===== config.mk =====
export PLATFORM = asap7
export DESIGN_NAME = spmv_row_mac
export DESIGN_NICKNAME = d
export VERILOG_FILES = /design/src/rtl/spmv_row_mac_pkg.sv /design/src/rtl/spmv_mac_unit.sv /design/src/rtl/spmv_row_mac.sv
export SDC_FILE = /design/constraint.sdc
export NUM_CORES = 2
export LEC_CHECK = 0
export BUFFER_PORTS_ARGS = -buffer_cell BUFx2_ASAP7_75t_R
export CAP_MARGIN = 20
export CORE_MARGIN = 1
export CORE_UTILIZATION = 65
export CORNER = BC
export CTS_CLUSTER_SIZE = 14
export DETAILED_ROUTE_END_ITERATION = 12
export PLACE_DENSITY = 0.85
export SYNTH_ARGS = -nofsm -noshare
export SYNTH_HDL_FRONTEND = slang
export SYNTH_HIERARCHICAL = 1
export SYNTH_MINIMUM_KEEP_SIZE = 0
export SYNTH_SLANG_ARGS = --single-unit

===== constraint.sdc =====
# times in ps, capacitances in fF
create_clock -name clk -period 1316 [get_ports clk]
set_clock_uncertainty 20 [all_clocks]
set_input_delay 329 -clock clk [delete_from_list [all_inputs] [get_ports clk]]
set_output_delay 329 -clock clk [all_outputs]
set_load 0.5 [all_outputs]

===== src/rtl/spmv_row_mac_pkg.sv =====
// Shared SpMV definitions: row-MAC FSM states and element word layout.
// Element fields are given as slot indices; bit position = slot * DATA_WIDTH.
package spmv_row_mac_pkg;

  typedef enum logic [1:0] {
    ST_IDLE  = 2'd0,
    ST_ACCUM = 2'd1,
    ST_EMIT  = 2'd2
  } state_t;

  // Element word = {mat_val, vec_val}
  localparam int MAT_LSB = 1;
  localparam int VEC_LSB = 0;

endpackage


===== src/rtl/spmv_mac_unit.sv =====
// Combinational signed multiply-accumulate step for the SpMV row MAC.
// Kept separate so the product path can be pipelined without touching the FSM.
module spmv_mac_unit #(
  parameter int DATA_WIDTH = 32,
  parameter int ACC_WIDTH  = 64
) (
  input  logic [ACC_WIDTH-1:0]  i_acc,
  input  logic [DATA_WIDTH-1:0] i_mat,
  input  logic [DATA_WIDTH-1:0] i_vec,
  output logic [ACC_WIDTH-1:0]  o_sum
);

  localparam int PROD_WIDTH = 2 * DATA_WIDTH;

  logic signed [PROD_WIDTH-1:0] w_prod;
  logic        [ACC_WIDTH-1:0]  w_prod_ext;

  assign w_prod = $signed(i_mat) * $signed(i_vec);
  // Signed size cast: sign-extends into a wider accumulator, truncates into a narrower one
  assign w_prod_ext = ACC_WIDTH'(w_prod);
  assign o_sum = i_acc + w_prod_ext;

endmodule


===== src/rtl/spmv_row_mac.sv =====
// SpMV row multiply-accumulate: sums each CSR row's element products and emits
// one {row index, sum} result per row, including a zero result for empty rows.
module spmv_row_mac
  import spmv_row_mac_pkg::*;
#(
  parameter int DATA_WIDTH = 32,
  parameter int ACC_WIDTH  = 64,
  parameter int LEN_WIDTH  = 16,
  parameter int IDX_WIDTH  = 32
) (
  input  logic                    clk,
  input  logic                    rstn,
  input  logic [2*DATA_WIDTH-1:0] s_elem_data,
  input  logic                    s_elem_valid,
  output logic                    s_elem_ready,
  input  logic [LEN_WIDTH-1:0]    s_len_data,
  input  logic                    s_len_valid,
  output logic                    s_len_ready,
  output logic [ACC_WIDTH-1:0]    m_data,
  output logic [IDX_WIDTH-1:0]    m_row,
  output logic                    m_valid,
  input  logic                    m_ready,
  output logic                    busy
);

  state_t               r_state;
  logic [ACC_WIDTH-1:0] r_acc;
  logic [ACC_WIDTH-1:0] r_m_data;
  logic [LEN_WIDTH-1:0] r_remaining;
  logic [IDX_WIDTH-1:0] r_row_cnt;
  logic                 r_m_valid;

  logic [DATA_WIDTH-1:0] w_mat;
  logic [DATA_WIDTH-1:0] w_vec;
  logic [ACC_WIDTH-1:0]  w_sum;
  logic                  w_len_acc;
  logic                  w_elem_acc;
  logic                  w_len_zero;

  assign w_mat = s_elem_data[MAT_LSB*DATA_WIDTH +: DATA_WIDTH];
  assign w_vec = s_elem_data[VEC_LSB*DATA_WIDTH +: DATA_WIDTH];

  spmv_mac_unit #(
    .DATA_WIDTH (DATA_WIDTH),
    .ACC_WIDTH  (ACC_WIDTH)
  ) u_mac (
    .i_acc (r_acc),
    .i_mat (w_mat),
    .i_vec (w_vec),
    .o_sum (w_sum)
  );

  // m_ready -> s_len_ready is the only combinational input-to-output path
  assign s_elem_ready = (r_state == ST_ACCUM);
  assign s_len_ready  = rstn & ((r_state == ST_IDLE) | ((r_state == ST_EMIT) & m_ready));
  assign busy         = (r_state != ST_IDLE);
  assign m_data       = r_m_data;
  assign m_row        = r_row_cnt;
  assign m_valid      = r_m_valid;

  assign w_len_acc  = s_len_valid & s_len_ready;
  assign w_elem_acc = s_elem_valid & s_elem_ready;
  assign w_len_zero = (s_len_data == '0);

  always_ff @(posedge clk or negedge rstn) begin
    if (!rstn) begin
      r_state     <= ST_IDLE;
      r_acc       <= '0;
      r_m_data    <= '0;
      r_remaining <= '0;
      r_row_cnt   <= '0;
      r_m_valid   <= 1'b0;
    end else begin
      case (r_state)
        ST_IDLE: begin
          if (w_len_acc) begin
            if (w_len_zero) begin
              r_m_data  <= '0;
              r_m_valid <= 1'b1;
              r_state   <= ST_EMIT;
            end else begin
              r_remaining <= s_len_data;
              r_acc       <= '0;
              r_state     <= ST_ACCUM;
            end
          end
        end
        ST_ACCUM: begin
          if (w_elem_acc) begin
            r_acc       <= w_sum;
            r_remaining <= r_remaining - LEN_WIDTH'(1);
            if (r_remaining == LEN_WIDTH'(1)) begin
              r_m_data  <= w_sum;
              r_m_valid <= 1'b1;
              r_state   <= ST_EMIT;
            end
          end
        end
        ST_EMIT: begin
          if (m_ready) begin
            r_row_cnt <= r_row_cnt + IDX_WIDTH'(1);
            // A length taken in the hand-off cycle starts the next row without an IDLE bubble
            if (w_len_acc && w_len_zero) begin
              r_m_data <= '0;
            end else if (w_len_acc) begin
              r_remaining <= s_len_data;
              r_acc       <= '0;
              r_m_valid   <= 1'b0;
              r_state     <= ST_ACCUM;
            end else begin
              r_m_valid <= 1'b0;
              r_state   <= ST_IDLE;
            end
          end
        end
        default: r_state <= ST_IDLE;
      endcase
    end
  end

endmodule


==> Flow_metrics.wiki <==
{| class="wikitable"
! Metric !! Value
|-
| Number of buffers created by CTS || 17
|-
| Number of failing hold endpoints at the final stage || 0
|-
| Primary FF master, synth || DFFASRHQNx1_ASAP7_75t_R
|-
| Hold path start || r_remaining[13]
|-
| Pin count of the biggest net entering global routing || 93
|-
| Initial Util || 65.2%
|-
| Result of the run || completed
|-
| Most Frequent Cell on Critical Path || FAx1_ASAP7_75t_R
|-
| Routing usage on M3 || 31.6%
|-
| Most frequent cells after synthesis || INVx1_ASAP7_75t_R (2007), FAx1_ASAP7_75t_R (1086), AND2x2_ASAP7_75t_R (1009), BUFx2_ASAP7_75t_R (281), XNOR2x2_ASAP7_75t_R (248)
|-
| Post-Route Setup TNS || 0 ps
|-
| Buffer count from post-CTS setup fixing || 0
|-
| Endpoint of the worst hold path || r_remaining[13]
|-
| Detailed-routing iteration count for the pre-antenna-repair pass || 6
|-
| Warnings from Yosys || 33
|-
| Post-route minimum period || 1180 ps
|-
| Synthesized area || just under 700 sq um
|-
| Top fanout value on the critical path || 36
|-
| Number of rows created at floorplan || 119
|-
| Floorplan Core Area || between 0.001 and 0.0015 sq mm
|-
| CP Data Arrival Time || 1200 ps
|-
| Total I/O pin count || 185
|-
| DIE AREA || 0.00117 sq mm
|-
| Share of the clock period used by the worst path || approximately 90%
|-
| Area share of the leading cell type in the synthesized netlist || 32.9%
|-
| DRC violation count after routing || 0
|-
| Final-report setup violation count || 0
|-
| X dimension of the die || between 30 and 40 um
|-
| Combined flip-flop and latch cell area || 67.9 sq um
|-
| M4 layer wire length in the routed design || 2490 um
|-
| NumNets Final || between 7000 and 8000
|-
| Fin worst setup slack || 137 ps
|-
| Layout area overhead || 2.50%
|-
| Clock transition at the registers of the reported paths || 12 ps
|-
| M2 track demand over resource in global routing || 36.4%
|-
| Post-synthesis sequential element count || 179
|-
| Final HPWL DP || 12200 um
|-
| Pre-CTS setup slack || between 80 and 90 ps
|-
| Setup repair after global routing missed its margin || false
|-
| Unique cell type count in the Yosys netlist || 43
|-
| Largest stage delay on the critical path || about 66 ps
|-
| Slew headroom || 13.8%
|-
| Startpoint kind of the worst setup timing path || input pin
|-
| Path class of the lowest-slack min-delay path || reg2reg
|-
| Clock root buffer master || BUFx8_ASAP7_75t_R
|-
| M3 wirelength from detailed routing || 7290 um
|-
| Post-CTS sizing || 0
|-
| First-pass GRT wire length || 23600 um
|-
| Detailed router's first-iteration violation count || between 1000 and 1500
|-
| Y dimension of the die || 34.2 um
|-
| Number of nets still failing antenna checks after routing || 0
|-
| Detail-routed via count per cell || ~7
|-
| H-tree levels || 4
|-
| Critical R2R Launch || r_acc[25]
|-
| Vias || 46143
|-
| Post-synthesis sequential area ratio || 10.1%
|-
| Clock tree from TritonCTS || done
|-
| Synth async-reset ratio || 100%
|-
| Number of buffers inserted for hold repair after clock tree synthesis || 0
|-
| Highest Clock Rate || approximately 850 MHz
|-
| Routed wire length per instance || 2.18 um
|-
| Worst setup slack for register-to-register paths || 504 ps
|-
| Instance count along the most critical hold path || 1
|-
| M4 Resource Use GR || ~4.4%
|-
| Library cell contributing the largest single delay on the critical path || XNOR2x2_ASAP7_75t_R
|-
| Instance count of the mapped netlist || 6124
|-
| WS Path Type || in2reg
|-
| Filler cells || 5063
|-
| Most numerous cell in the Yosys netlist || INVx1_ASAP7_75t_R
|-
| Count of pins over their slew limit || 0
|-
| Sink count of the clock tree || 179
|-
| Data required time of the critical path || 1336 ps
|-
| Gr usage total || 15.2%
|-
| M2 wire length || 4150 um
|-
| Clk buf depth || 2
|-
| Area occupied by multi-input gates || 497 sq um
|-
| Top post-synthesis cells by area || FAx1_ASAP7_75t_R (33%), AND2x2_ASAP7_75t_R (13%), INVx1_ASAP7_75t_R (13%)
|-
| Number of global-route vias before repair || 45714
|-
| GRT Max-Usage Layer || M2
|-
| Synth area leader || FAx1_ASAP7_75t_R
|-
| Endpoint of the worst register-to-register path || r_acc[62]
|-
| Insertion delay to the later sink of the worst-skew pair || 61 ps
|-
| Count of antenna diodes in the layout || 0
|-
| Depth of the worst register-to-register path || 27
|-
| Count of buffers inserted at the top-level ports || 184
|-
| Type of element capturing the critical path || register
|-
| Fraction of layout cells with a size suffix above 1 || 32.2%
|-
| Max Cap Violations || 0
|-
| Avg Cell Area, Syn || between 0.1 and 0.15 sq um
|-
| Overflow left after global routing || 0
|-
| Total length of routed wires || 14300 um
|-
| Final RePlAce weighted congestion || 0.638
|-
| Pin slew with the least headroom to its limit || roughly 280 ps
|}
## worst max path at each step
stage / cells after the start / endpoint / slack, ps / start
finish: 29 / m_data[63] / 137 / s_elem_data[62]
global route: 29 / m_data[63] / 109 / s_elem_data[62]
CTS: 29 / m_data[63] / 147 / s_elem_data[62]
detailed placement: 29 / m_data[61] / 89 / s_elem_data[62]
global placement: 29 / m_data[61] / 97 / s_elem_data[62]
floorplan: 36 / m_data[63] / 97 / s_elem_data[63]
## per-stage QoR
step	cell area (sq um)	hold slack, ps	utilization [%]	instances
floorplan	682	16.0	-	6302
global placement	684	16.9	66.2	6506
detailed placement	684	18.0	66.2	6506
CTS	692	18.2	66.9	6538
global route	692	18.5	66.9	6538
finish	692	18.0	66.9	6538
## final cells by class
type | instances | area share, %
multi-input combinational | 3641 | 71.8
inverter | 2007 | 12.7
sequential | 179 | 9.81
timing repair buffer | 202 | 2.18
tap | 298 | 1.26
tie | 179 | 1.13
clock buffer | 20 | 0.845
clock inverter | 12 | 0.230
## per-layer routing
| layer | part of all wire, % | vias up |
|---|---|---|
| M6 | 0.028 | 0 |
| M1 | - | 14959 |
| M2 | 29 | 26484 |
| M5 | 2.4 | 8 |
| M3 | 51 | 4397 |
| M4 | 17 | 295 |
| M7 | 0 | - |
## cells by family (layout without fill, tap and decap cells)
logic type | Yosys count | count (layout) | synth area share (%)
other | 1 | 179 | 0.00648
buffers and inverters | 2303 | 2241 | 16.3
AOI/OAI and AO/OA | 447 | 447 | 7.44
xor gates and xnor gates | 465 | 465 | 11.1
and+or+nand+nor | 1526 | 1526 | 20.0
adders and majority gates | 1203 | 1203 | 35.1
DFF | 179 | 179 | 10.1
## cells in the final DEF, fill, tap and decap left out, drive strengths merged, types with 2 or more instances in the layout
cell type / synthesis / routed
INV: 2007 / 2017
FA: 1086 / 1086
AND2: 1010 / 1010
XNOR2: 259 / 259
BUF: 296 / 222
XOR2: 206 / 206
DFFASRHQN: 179 / 179
TIEHI: 1 / 179
NAND2: 151 / 151
NOR2: 135 / 135
AO21: 120 / 120
MAJ: 117 / 117
OA21: 91 / 91
AO22: 88 / 88
OR2: 67 / 67
AND3: 59 / 59
AO32: 56 / 56
OR3: 54 / 54
OAI21: 27 / 27
AOI21: 19 / 19
OR4: 17 / 17
OA211: 16 / 16
AND4: 15 / 15
OR5: 9 / 9
OAI22: 8 / 8
AOI22: 6 / 6
AO221: 4 / 4
NAND3: 4 / 4
OA31: 4 / 4
NOR3: 3 / 3
OA22: 2 / 2
AO222: 2 / 2
CKINVDC: 0 / 2
AO31: 2 / 2
AND5: 2 / 2
## critical path: cells and delay by family
kind            cells  cell delay (ps)
compound gates      5              132
xor+xnor            7              238
fa+ha+maj           6              235
buf+inv             6              106
simple gates        5              113
## sequential cells by signal, indices dropped and copies added (netlist names)
signal and cells:
m_data 64, m_row 32, m_valid 1, r_acc 64, r_remaining 16, r_state 2
Power is left out: the tool's default activity adds up to more than one toggle a clock period on the data nets, which glitch-free logic cannot reach.
